$ cat src/rtl/reg_debug_pkg.sv
// Shared definitions for the register-file debug port: default widths,
// command opcode encoding and controller state enum.
package reg_debug_pkg;

  localparam int unsigned DEF_DATA_W = 8;
  localparam int unsigned DEF_ADDR_W = 4;

  localparam logic OP_DUMP = 1'b0;
  localparam logic OP_LOAD = 1'b1;

  typedef enum logic [1:0] {
    IDLE = 2'd0,
    DUMP = 2'd1,
    LOAD = 2'd2,
    DONE = 2'd3
  } state_t;

endpackage

$ cat src/rtl/reg_debug_port.sv
// Debug initiator for the CPU register file: halts the CPU and dumps a register
// range onto a valid/ready stream, or loads a range from an incoming stream.
module reg_debug_port
  import reg_debug_pkg::*;
#(
  parameter int unsigned DATA_W = DEF_DATA_W,
  parameter int unsigned ADDR_W = DEF_ADDR_W
) (
  input  logic              clk,
  input  logic              rst,
  input  logic              i_cmd_valid,
  output logic              o_cmd_ready,
  input  logic              i_cmd_op,
  input  logic [ADDR_W-1:0] i_cmd_adr,
  input  logic [ADDR_W:0]   i_cmd_count,
  output logic [ADDR_W-1:0] o_rf_read_adr,
  input  logic [DATA_W-1:0] i_rf_read_data,
  output logic              o_rf_write_en,
  output logic [ADDR_W-1:0] o_rf_write_adr,
  output logic [DATA_W-1:0] o_rf_write_data,
  output logic              o_out_valid,
  input  logic              i_out_ready,
  output logic [ADDR_W-1:0] o_out_adr,
  output logic [DATA_W-1:0] o_out_data,
  input  logic              i_in_valid,
  output logic              o_in_ready,
  input  logic [DATA_W-1:0] i_in_data,
  output logic              o_cpu_halt,
  output logic              o_done
);

  localparam int unsigned CNT_W = ADDR_W + 1;

  state_t            r_state;
  state_t            w_state_nxt;
  logic [ADDR_W-1:0] r_cur_adr;
  logic [ADDR_W-1:0] w_cur_adr_nxt;
  logic [CNT_W-1:0]  r_remaining;
  logic [CNT_W-1:0]  w_remaining_nxt;
  logic              w_last;

  // State register and transfer counters.
  always_ff @(posedge clk) begin
    if (rst) begin
      r_state     <= IDLE;
      r_cur_adr   <= '0;
      r_remaining <= '0;
    end else begin
      r_state     <= w_state_nxt;
      r_cur_adr   <= w_cur_adr_nxt;
      r_remaining <= w_remaining_nxt;
    end
  end

  assign w_last = (r_remaining == CNT_W'(1));

  // Next-state, counter update and stream/register-file handshake decode.
  always_comb begin
    w_state_nxt     = r_state;
    w_cur_adr_nxt   = r_cur_adr;
    w_remaining_nxt = r_remaining;
    o_cmd_ready     = 1'b0;
    o_out_valid     = 1'b0;
    o_out_adr       = '0;
    o_out_data      = '0;
    o_in_ready      = 1'b0;
    o_rf_write_en   = 1'b0;
    o_rf_write_adr  = '0;
    o_rf_write_data = '0;
    o_done          = 1'b0;

    case (r_state)
      IDLE: begin
        o_cmd_ready = 1'b1;
        if (i_cmd_valid) begin
          w_cur_adr_nxt   = i_cmd_adr;
          w_remaining_nxt = i_cmd_count;
          if (i_cmd_count == '0)       w_state_nxt = DONE;
          else if (i_cmd_op == OP_LOAD) w_state_nxt = LOAD;
          else                          w_state_nxt = DUMP;
        end
      end
      DUMP: begin
        o_out_valid = 1'b1;
        o_out_adr   = r_cur_adr;
        o_out_data  = i_rf_read_data;
        if (i_out_ready) begin
          w_cur_adr_nxt   = r_cur_adr + ADDR_W'(1);
          w_remaining_nxt = r_remaining - CNT_W'(1);
          if (w_last) w_state_nxt = DONE;
        end
      end
      LOAD: begin
        o_in_ready      = 1'b1;
        o_rf_write_en   = i_in_valid;
        o_rf_write_adr  = r_cur_adr;
        o_rf_write_data = i_in_data;
        if (i_in_valid) begin
          w_cur_adr_nxt   = r_cur_adr + ADDR_W'(1);
          w_remaining_nxt = r_remaining - CNT_W'(1);
          if (w_last) w_state_nxt = DONE;
        end
      end
      DONE: begin
        o_done      = 1'b1;
        w_state_nxt = IDLE;
      end
      default: w_state_nxt = IDLE;
    endcase
  end

  assign o_rf_read_adr = r_cur_adr;
  assign o_cpu_halt    = (r_state != IDLE);

endmodule

$ cat config.mk
export PLATFORM = asap7
export DESIGN_NAME = reg_debug_port
export DESIGN_NICKNAME = d
export VERILOG_FILES = /design/src/rtl/reg_debug_pkg.sv /design/src/rtl/reg_debug_port.sv
export SDC_FILE = /design/constraint.sdc
export NUM_CORES = 1
export LEC_CHECK = 0
export BUFFER_PORTS_ARGS = -buffer_cell BUFx2_ASAP7_75t_R
export CAP_MARGIN = 15
export CORE_ASPECT_RATIO = 1.25
export CORE_MARGIN = 1
export CORE_UTILIZATION = 42
export CORNER = BC
export DETAILED_ROUTE_END_ITERATION = 10
export PLACE_DENSITY = 0.78
export RECOVER_POWER = 50
export SYNTH_ARGS = -nofsm -noshare
export SYNTH_HDL_FRONTEND = slang
export SYNTH_SLANG_ARGS = --single-unit
$ cat constraint.sdc
# times in ps, capacitances in fF
create_clock -name clk -period 164 [get_ports clk]
set_input_delay 24.6 -clock clk [delete_from_list [all_inputs] [get_ports clk]]
set_output_delay 24.6 -clock clk [all_outputs]
set_load 5 [all_outputs]
* Word-level counts from Yosys, hierarchy flattened
Index checks and enable logic that the tools add are counted.
** Cells by class
- Add/subtract/negate cells :: 2
- Equal/unequal tests :: 7
- Muxes and demuxes :: 24
- Reduce and logical (&&, ||, !) cells :: 6
** Operators with widths (number)
- $mux W4 :: 5
- $mux W8 :: 2
- $mux W5 :: 3
- $pmux W5 S3 :: 1
- $mux W2 :: 6
- $pmux W4 S3 :: 1
- $pmux W2 S4 :: 1
- $ne A2 B2 Y1 const B :: 3
- $eq A5 B1 Y1 const B :: 1
- $logic_not A5 Y1 :: 1
- $mux W1 :: 5
- $sub A5 B1 Y5 const B :: 1
- $add A4 B1 Y4 const B :: 1
- $eq A2 B2 Y1 const B :: 2
- $reduce_and A4 Y1 :: 1
- $reduce_and A3 Y1 :: 1
- $reduce_bool A3 Y1 :: 1
- $eq A2 B1 Y1 const B :: 1
- $logic_not A2 Y1 :: 1
- $reduce_bool A2 Y1 :: 1
** Word-level totals
- Register bits :: 11
- Input port bits :: 31
- Output and inout port bits :: 34
- Logic and storage cells :: 42

* Longest topological paths before layout
Gate-level depths: netlist (run 1).
- Word-level depth :: 4
- Mapped depth :: 6
- Depth with buffers taken out :: 4

* Worst setup path after synthesis (run 1)
OpenSTA, ideal clock, no wires.
- Path kind :: flip-flop to flip-flop
- Start point :: register r_state[0]
- End point :: register r_state[1]
- Arrival :: 155.0 ps
- Path slack :: -4.7 ps
- Cell stages (with the launch flop) :: 7
- Path buffers :: 2
- Clock period less this slack :: 168.7 ps
- Path through :: DFFHQNx1 > BUFx6f > XNOR2x1 > BUFx6f > AOI21x1 > OR4x1 > OAI22x1
** On the way
- Word-level cells in the longest chain between the ends :: 3
** Ends and longest elaborated chain
- start, declared :: line reg_debug_port.sv:34 : state_t r_state;
- start signal, assigned :: line reg_debug_port.sv:49 : r_state <= w_state_nxt;
- $eq A2 B2 Y1 (tied with other cells) :: line reg_debug_port.sv:72 : case (r_state)
- $ne A2 B2 Y1 (no line)
- $reduce_and A3 Y1 (no line)
Several ways; a longest one is shown, not always the timed one.
A chain may end at the register's enable or synchronous reset.

* Worst setup path after layout (run 1)
- Start point :: register r_state[1]
- End point :: output o_out_data[4]
** On the way
- Word-level cells in the longest chain between the ends :: 2
** Ends and longest elaborated chain
- $eq A2 B1 Y1 :: line reg_debug_port.sv:72
- $mux W8 :: line reg_debug_port.sv:72
- end, declared :: line reg_debug_port.sv:24 : output logic [DATA_W-1:0] o_out_data,
Every way passes these cells.

==> impl_metrics.env, run 1 <==
export IMPL_io_buffer_count=64
export IMPL_first_global_vias=1601
export IMPL_p_sw_uw=634.6
export IMPL_seq_area_frac_synth_pct=21.17
export IMPL_cp_arrival_ps=159
export IMPL_wl_m3_microns=244
export IMPL_r2r_start="r_state[1]$_SDFFE_PP0P_"
export IMPL_ys_warn_count=1
export IMPL_ant_nets=0
export IMPL_antennaDiodeCount=0
export IMPL_irDropWorstVdd_mv=18.53
export IMPL_max_slew_margin_pct=83.42
export IMPL_groute_usage_overall_pct=8.332
export IMPL_synth_most_common_cell="AND3x1"
export IMPL_m4_length_microns=66
export IMPL_hp_start="i_cmd_adr[0]"
export IMPL_synth_seq_cells=11
export IMPL_drtPass1Iterations=2
export IMPL_status="finished, violations left"
export IMPL_fill_cells=157
export IMPL_die_width_microns=7.371
export IMPL_clockRootBuffer="BUFx2"
export IMPL_yosys_area_top_type="DFFHQNx1"
export IMPL_synthCells=137
export IMPL_setup_tns_ps=-518.5
export IMPL_start_util_pct=44.18
export IMPL_cts_htree_levels=1
export IMPL_dieArea_sq_um=64.23
export IMPL_ys_top_cells_by_area="DFFHQNx1 21%, AND3x1 18%, NOR2x1 5.2%, OR3x1 5.2%, BUFx6f 4.8%"
export IMPL_grt_max_degree=15
export IMPL_post_route_util_pct=74.74
export IMPL_grt_first_pass_wirelength_microns=691
export IMPL_cts_buffer_depth=2
export IMPL_postCtsHoldBufs=0
export IMPL_synthAdderAreaFrac_pct=0
export IMPL_vias=1642
export IMPL_syn_area_sq_um=15.15
export IMPL_reg2regPathDepth=7
export IMPL_hold_depth=3
export IMPL_netlist_area_leader_share_pct=21.17
export IMPL_ys_types=27
export IMPL_crit_type="reg2out"
export IMPL_nets=259
export IMPL_drc=0
export IMPL_worstHoldPathType="in2reg"
export IMPL_rows=24
export IMPL_r2r_slack_ps=-18
export IMPL_syn_nets=168
export IMPL_synth_avg_cell_area_sq_um=0.1106
export IMPL_overflow=0
export IMPL_min_period_ps=183.2
export IMPL_rsz0062_at_grt="true"
export IMPL_drv_cap=0
export IMPL_clk_pin_slew_worst_paths_ps=17
export IMPL_async_flop_share_pct=0
export IMPL_hold_end="o_rf_read_adr[0]$_SDFFE_PP0P_"
export IMPL_postPlaceCellArea_sq_um=21.88
export IMPL_drive_above_1_share_pct=53.30
export IMPL_core_area_sq_um=34.29
export IMPL_viasPerCell=5.971
export IMPL_synth_simple_area_share_pct=38.21
export IMPL_swShare_pct=45.63
export IMPL_startpoint_type="flip-flop"
export IMPL_clk_latency_ps=30
export IMPL_synth_comb_area_leader="simple AND/OR/NAND/NOR gates"
export IMPL_p_leak_nw=18.46
export IMPL_wl_m2_microns=144
export IMPL_die_y_microns=8.714
export IMPL_first_iter_violations=35
export IMPL_setup_slack_ps=-19.16
export IMPL_cts_tree="built"
export IMPL_p_per_area_mw_per_mm2=54260
export IMPL_power_internal_uw=756.2
export IMPL_wl_per_cell_microns=1.731
export IMPL_syn_to_final_growth_pct=69.20
export IMPL_max_freq_mhz=5460
export IMPL_skew_ps=1.547
export IMPL_yosys_top_cells_count="31 x AND3x1, 16 x INVx1, 11 x DFFHQNx1"
export IMPL_synth_compound_area_share_pct=25.02
export IMPL_synth_xor_area_share_pct=2.214
export IMPL_numCtsBuffers=3
export IMPL_dp_hpwl_microns=347
export IMPL_setup_violations=40
export IMPL_worstPathRequired_ps=139
export IMPL_failed_checks="setup timing"
export IMPL_clock_sinks=11
export IMPL_end_kind="output pin"
export IMPL_dp_slack_ps=-4.432
export IMPL_routabilityCongestion=0.4878
export IMPL_slew_viol_final=0
export IMPL_crit_fanout=7
export IMPL_pwr_share_clk_pct=5.1
export IMPL_seqPwrFrac_pct=16.8
export IMPL_yosys_most_used_dff="DFFHQNx1"
export IMPL_r2r_end="o_rf_read_adr[0]$_SDFFE_PP0P_"
export IMPL_tightest_slew_ps=53.06
export IMPL_hold_viol=0
export IMPL_finalInstanceArea_sq_um=25.63
export IMPL_finalCritPeriodShare_pct=111.7
export IMPL_io_pins=65
export IMPL_combPwrFrac_pct=78.2
export IMPL_routed_wl_microns=476
-- logic make-up after synthesis --
family	count (synthesis)
buffers and inverters	29
AO/OA/AOI/OAI	30
XOR/XNOR	2
flip-flops	11
AND/OR/NAND/NOR	65
-- cell usage in the layout, fill, tap and decap left out, types with 2 or more instances in the layout --
cell,synthesis,final
OA21x2,3,3
AND3x1,31,31
AND4x1,2,2
NAND2x2,0,2
DFFHQNx1,11,10
AOI221x1,3,3
INVx1,16,13
AOI211x1,2,2
BUFx3,1,42
BUFx2,7,38
NOR2x1,9,8
AND2x2,4,4
AO32x1,5,5
OAI21x1,2,2
BUFx4f,0,2
OR3x1,9,9
AO21x1,6,6
BUFx6f,5,18
AOI21x1,6,6
NAND2x1,6,4
-- registers in the layout (all words and copies together), names as in the netlist --
name and cells:
o_rf_read_adr 4, r_remaining 5, r_state 2
-- per-layer routing --
metal  vias to the layer above  part of all wire, %  track usage [%]
M4                          21                   14            3.376
M3                         101                   51            17.78
M2                         859                   30            15.56
M7                           -                    0                0
M5                           0                  4.4            3.397
M1                         661                    -                -
M6                           0                    0                0
-- metrics by stage --
stage,hold WS (ps),instances,power (mW)
floorplan,32.47,137,0.9118
global placement,46.26,254,1.081
CTS,13.38,269,1.266
global route,14.96,275,1.427
finish,14.53,275,1.391
detailed placement,46.38,254,1.092
-- what timing repair did --
item,in CTS,in global routing
resized for setup,27,44
pin swaps,5,19
setup buffers,9,4
endpoints found under the setup margin,35,41
gates cloned,2,2
hold endpoints to repair,0,0
-- how the worst max path moves through the flow --
stage	to	startpoint	cells past startpoint	slack [ps]
6_report	o_out_data[4]	r_state[1]$_SDFFE_PP0P_	5	-19
5_1_grt	o_rf_read_adr[0]$_SDFFE_PP0P_	r_state[1]$_SDFFE_PP0P_	7	-22
4_1_cts	o_rf_write_adr[3]	r_state[1]$_SDFFE_PP0P_	5	-17
3_5_place_dp	o_rf_read_adr[3]$_SDFFE_PP0P_	r_state[0]$_SDFFE_PP0P_	5	-4
3_3_place_gp	o_rf_read_adr[3]$_SDFFE_PP0P_	r_state[0]$_SDFFE_PP0P_	5	-2
2_1_floorplan	o_rf_read_adr[3]$_SDFFE_PP0P_	r_state[0]$_SDFFE_PP0P_	5	-0.4
-- final cells by class --
class                           count  area (sq um)  area share [%]
Inverter                           16        0.8894           3.470
Clock buffer                        4        0.2916           1.138
Tap cell                           48         1.400           5.461
Timing Repair inverter              1        0.1166          0.4551
Multi-Input combinational cell     98         10.44           40.73
Sequential cell                    11         3.222           12.57
Timing Repair Buffer               97         9.273           36.18
-- worst max-delay path, cell delays in order, from the launching register on --
cell      delay, ps
DFFHQNx2         50
BUFx6f           17
BUFx6f           12
BUFx12f          12
AND3x1           18
BUFx3            17
-- power groups by stage --
stage / clock network, mW / logic (mW) / registers (mW)
floorplan: 0 / 0.684 / 0.228
global placement: 0 / 0.847 / 0.234
detailed placement: 0 / 0.857 / 0.235
CTS: 0.0702 / 0.965 / 0.231
global route: 0.0725 / 1.12 / 0.236
finish: 0.0708 / 1.09 / 0.233
Power figures use the tool's default switching activity.
==> run 2, diff against run 1 <==
--- a/config.mk
+++ b/config.mk
@@ -14,6 +14,7 @@
 export DETAILED_ROUTE_END_ITERATION = 10
 export PLACE_DENSITY = 0.78
 export RECOVER_POWER = 50
+export REMOVE_ABC_BUFFERS = 1
 export SYNTH_ARGS = -nofsm -noshare
 export SYNTH_HDL_FRONTEND = slang
 export SYNTH_SLANG_ARGS = --single-unit
==> run 2 against run 1 <==
Effect of this change: the flow still finishes with violations (setup timing); largest power group unchanged; worst hold slack is essentially flat; utilization decreased by 4.3 points; via count decreased by 2.3%; sequential cell count is the same; global-route usage increased by 0.17 points; sequential share of layout area up 0.83 points; design area fell by 5.7%; combinational power shrank 7%; register-to-register slack gained 7 ps.
==> impl_metrics.env, run 2 (synthesized netlist as in run 1, its figures left out) <==
export IMPL_setup_tns_ps=-245.0
export IMPL_die_width_microns=7.371
export IMPL_core_area_sq_um=34.29
export IMPL_crit_fanout=7
export IMPL_finalInstanceArea_sq_um=24.16
export IMPL_overflow=0
export IMPL_cts_htree_levels=1
export IMPL_skew_ps=1.655
export IMPL_die_y_microns=8.714
export IMPL_clk_latency_ps=30
export IMPL_io_buffer_count=64
export IMPL_grt_first_pass_wirelength_microns=709
export IMPL_dp_hpwl_microns=368
export IMPL_power_mw=1.311
export IMPL_drive_above_1_share_pct=52.70
export IMPL_first_iter_violations=9
export IMPL_routed_wl_microns=466
export IMPL_rsz0062_at_grt="true"
export IMPL_seqPwrFrac_pct=17.7
export IMPL_layout_common_cells="48 x BUFx3, 38 x BUFx2, 31 x AND3x1"
export IMPL_final_common_cell="BUFx3"
export IMPL_viasPerCell=5.941
export IMPL_max_slew_margin_pct=81.98
export IMPL_grt_max_degree=15
export IMPL_postCtsHoldBufs=0
export IMPL_cp_arrival_ps=198
export IMPL_worstHoldPathType="in2reg"
export IMPL_swShare_pct=45.83
export IMPL_end_kind="flip-flop"
export IMPL_io_pins=65
export IMPL_min_period_ps=175.1
export IMPL_cts_tree="built"
export IMPL_tightest_slew_ps=57.66
export IMPL_status="finished, violations left"
export IMPL_postPlaceCellArea_sq_um=22.02
export IMPL_cts_buffer_depth=2
export IMPL_vias=1604
export IMPL_holdWs_ps=14.48
export IMPL_finalCritPeriodShare_pct=106.8
export IMPL_p_leak_nw=16.51
export IMPL_failed_checks="setup timing"
export IMPL_rows=24
export IMPL_clock_sinks=11
export IMPL_setup_slack_ps=-11.13
export IMPL_worstPathRequired_ps=187
export IMPL_ant_nets=0
export IMPL_numCtsBuffers=3
export IMPL_dieArea_sq_um=64.23
export IMPL_irDropWorstVdd_mv=21.63
export IMPL_drtPass1Iterations=2
export IMPL_syn_to_final_growth_pct=59.48
export IMPL_r2r_slack_ps=-11
export IMPL_setup_violations=40
export IMPL_combPwrFrac_pct=77.1
export IMPL_power_internal_uw=709.8
export IMPL_startpoint_type="flip-flop"
export IMPL_pwr_share_clk_pct=5.3
export IMPL_nets=254
export IMPL_drc=0
export IMPL_largest_register_ffs=5
export IMPL_max_freq_mhz=5710
export IMPL_antennaDiodeCount=0
export IMPL_slew_viol_final=0
export IMPL_top_register="r_remaining"
export IMPL_p_sw_uw=600.7
export IMPL_clockRootBuffer="BUFx2"
export IMPL_crit_type="reg2reg"
export IMPL_groute_usage_overall_pct=8.504
export IMPL_first_global_vias=1542
export IMPL_routabilityCongestion=0.4989
export IMPL_clk_pin_slew_worst_paths_ps=16
export IMPL_wl_per_cell_microns=1.726
export IMPL_p_per_area_mw_per_mm2=54250
export IMPL_fill_cells=172
export IMPL_drv_cap=0
export IMPL_start_util_pct=44.18
export IMPL_hold_viol=0
==> run 2: path summary, 6_finish.rpt <==
| kind | from | endpoint | cells after the start |
|---|---|---|---|
| max | r_state[1]$_SDFFE_PP0P_ | o_rf_read_adr[1]$_SDFFE_PP0P_ | 6 |
| min | i_cmd_adr[0] | o_rf_read_adr[0]$_SDFFE_PP0P_ | 3 |
| max reg2reg | r_state[1]$_SDFFE_PP0P_ | o_rf_read_adr[1]$_SDFFE_PP0P_ | 6 |
| min reg2reg | o_rf_read_adr[2]$_SDFFE_PP0P_ | o_rf_read_adr[2]$_SDFFE_PP0P_ | 1 |
==> run 2: critical path, cell delays in order, from the launching register on <==
cell and delay (ps):
DFFHQNx2 51, BUFx6f 19, XOR2x2 32, BUFx3 17
AND3x1 18, AO21x1 12, AO32x1 18
==> run 2: metrics by stage <==
| step | utilization (%) | setup slack [ps] | instances |
|---|---|---|---|
| 2_1_floorplan | - | -49.40 | 124 |
| 3_3_place_gp | 64.20 | -6.899 | 257 |
| 3_5_place_dp | 64.20 | -8.790 | 257 |
| 4_1_cts | 68.45 | -10.38 | 266 |
| 5_1_grt | 70.45 | -13.91 | 270 |
| 6_report | 70.45 | -11.13 | 270 |
==> run 2: power groups by stage <==
stage          logic (mW)  registers [mW]  clock network (mW)
5_1_grt              1.04           0.235              0.0710
3_3_place_gp        0.874           0.235                   0
2_1_floorplan       0.553           0.271                   0
3_5_place_dp        0.885           0.237                   0
6_report             1.01           0.231              0.0690
4_1_cts             0.957           0.231              0.0682
==> run 2: per-layer routing <==
layer	wire length (microns)	up-vias	track usage, %	part of all wire [%]
M1	-	652	-	-
M3	231	118	19.07	50
M2	146	816	16.85	31
M6	0	0	0	0
M4	74	18	2.903	16
M7	0	-	0	0
M5	15	0	1.731	3.2
==> run 2: final cells by class <==
class                      count  area (sq um)  area share (%)
tap                           48         1.400           5.794
timing repair buffer          94         8.398           34.76
sequential                    11         3.237           13.40
inverter                      16        0.7436           3.078
clock buffer                   4        0.2916           1.207
multi-input combinational     97         10.09           41.76
==> run 2: timing repair <==
action	CTS	global route
gates cloned	0	1
setup endpoints to repair	39	40
pin swaps	14	5
setup buffers	5	3
resized for setup	37	11
==> run 3, diff against run 2 <==
--- a/config.mk
+++ b/config.mk
@@ -12,7 +12,7 @@
 export CORE_UTILIZATION = 42
 export CORNER = BC
 export DETAILED_ROUTE_END_ITERATION = 10
-export PLACE_DENSITY = 0.78
+export PLACE_DENSITY = 0.87
 export RECOVER_POWER = 50
 export REMOVE_ABC_BUFFERS = 1
 export SYNTH_ARGS = -nofsm -noshare
==> run 3 against run 2 <==
Effect of this change: critical path depth shrank 1; clock power fell by 3%; critical endpoint is now o_rf_write_data[3]; global-route usage fell by 0.43 points; wire length decreased by 2.6%; the run still ends with setup timing unresolved; setup slack improved by 4.2 ps.
==> impl_metrics.env, run 3 (synthesized netlist as in run 1, its figures left out) <==
export IMPL_status="finished, violations left"
export IMPL_failed_checks="setup timing"
export IMPL_crit_fanout=7
export IMPL_grt_use_m2_pct=17.32
export IMPL_clk_latency_ps=29
export IMPL_hold_viol=0
export IMPL_clock_sinks=11
export IMPL_grt_use_m4_pct=3.038
export IMPL_grt_max_degree=15
export IMPL_drtPass1Iterations=2
export IMPL_numCtsBuffers=3
export IMPL_irDropWorstVdd_mv=25.00
export IMPL_nets=259
export IMPL_layout_common_cells="48 x BUFx3, 38 x BUFx2, 31 x AND3x1"
export IMPL_viasPerCell=5.985
export IMPL_largest_register_ffs=5
export IMPL_io_buffer_count=64
export IMPL_start_util_pct=44.18
export IMPL_io_pins=65
export IMPL_top_register="r_remaining"
export IMPL_cts_tree="built"
export IMPL_first_iter_violations=12
export IMPL_max_slew_margin_pct=85.37
export IMPL_core_area_sq_um=34.29
export IMPL_grt_first_pass_wirelength_microns=680
export IMPL_clockRootBuffer="BUFx2"
export IMPL_antennaDiodeCount=0
export IMPL_rows=24
export IMPL_setup_slack_ps=-6.912
export IMPL_drc=0
export IMPL_cp_arrival_ps=146
export IMPL_cts_htree_levels=1
export IMPL_overflow=0
export IMPL_finalCritPeriodShare_pct=104.2
export IMPL_max_freq_mhz=5851
export IMPL_slew_viol_final=0
export IMPL_routed_wl_microns=454
export IMPL_ant_nets=0
export IMPL_final_common_cell="BUFx3"
export IMPL_place_inst=256
export IMPL_setup_violations=38
export IMPL_cp_slowest_cell="DFFHQNx1"
export IMPL_clk_pin_slew_worst_paths_ps=16
export IMPL_rsz0062_at_grt="true"
export IMPL_finalInstanceArea_sq_um=24.98
export IMPL_busiest_layer="M2"
export IMPL_max_stage_delay_ps=42
export IMPL_worstHoldPathType="in2reg"
export IMPL_wl_per_cell_microns=1.651
export IMPL_routabilityCongestion=0.4835
export IMPL_skew_ps=1.318
export IMPL_tightest_slew_ps=46.82
export IMPL_gr_usage_m3_pct=16.68
export IMPL_postPlaceCellArea_sq_um=21.99
export IMPL_crit_type="reg2out"
export IMPL_cts_buffer_depth=2
export IMPL_die_y_microns=8.714
export IMPL_p_leak_nw=17.49
export IMPL_final_cells=275
export IMPL_worstPathRequired_ps=139
export IMPL_die_width_microns=7.371
export IMPL_syn_to_final_growth_pct=64.87
export IMPL_dp_hpwl_microns=345
export IMPL_drive_above_1_share_pct=52.42
export IMPL_end_kind="output pin"
export IMPL_crit_top_cell="BUFx6f"
export IMPL_startpoint_type="flip-flop"
export IMPL_p_per_area_mw_per_mm2=54260
export IMPL_groute_usage_overall_pct=8.073
export IMPL_first_global_vias=1531
export IMPL_dieArea_sq_um=64.23
export IMPL_vias=1646
export IMPL_cp_cell_sequence="BUFx6f, INVx4, BUFx6f, AND3x1, BUFx3"
export IMPL_drv_cap=0
export IMPL_min_period_ps=170.9
[run 3: path summary, 6_finish.rpt]
| kind | from | to | slack, ps | cells after the start |
|---|---|---|---|---|
| worst max-delay path | r_state[1]$_SDFFE_PP0P_ | o_rf_write_data[3] | -7 | 5 |
| worst min register to register | o_rf_read_adr[2]$_SDFFE_PP0P_ | o_rf_read_adr[2]$_SDFFE_PP0P_ | 46 | 1 |
| worst min-delay path | i_cmd_adr[0] | o_rf_read_adr[0]$_SDFFE_PP0P_ | 15 | 3 |
| worst max register to register | r_state[0]$_SDFFE_PP0P_ | o_rf_read_adr[0]$_SDFFE_PP0P_ | -6 | 7 |
[run 3: timing repair]
action                     CTS  global route
setup buffers                4             8
setup endpoints to repair   30            40
gates resized for setup     47            13
hold buffers                 0             0
gates cloned                 2             1
pin swaps                    4            12
[run 3: worst max-delay path: cells and delay by family (launching register included)]
kind / cells / cell delay, ps
buf+inv: 4 / 55
flops: 1 / 42
simple gates: 1 / 18
[run 3: power breakdown]
group          internal (mW)  switching, mW
Clock                 0.0324         0.0347
Combinational          0.527          0.539
Sequential             0.183         0.0392
Total                  0.742          0.613
[run 3: metrics by stage]
step / power, mW / TNS [ps] / utilization, % / hold WS, ps / setup slack, ps
final: 1.355 / -171.7 / 72.83 / 15.09 / -6.912
after global routing: 1.398 / -380.3 / 72.83 / 15.42 / -12.93
after CTS: 1.256 / -139.7 / 69.09 / 15.23 / -5.710
after detailed placement: 1.110 / -2.478 / 64.12 / 45.85 / -2.478
after global placement: 1.103 / 0 / 64.12 / 45.60 / 0.8763
after floorplan: 0.8247 / -1295 / - / 19.64 / -49.40
[run 3: layout make-up]
class / count / area, sq um
Fill cell: 166 / 9.317
Clock buffer: 4 / 0.2916
Tap cell: 48 / 1.400
Sequential cell: 11 / 3.208
Multi-Input combinational cell: 98 / 10.26
Timing Repair Buffer: 98 / 8.981
Inverter: 16 / 0.8311
[run 3: routing by layer]
layer / part of all wire, % / wire [microns] / vias up
M7: 0 / 0 / -
M6: 0 / 0 / 0
M5: 3.3 / 15 / 0
M4: 16 / 72 / 20
M3: 49 / 223 / 130
M2: 31 / 143 / 835
M1: - / - / 661
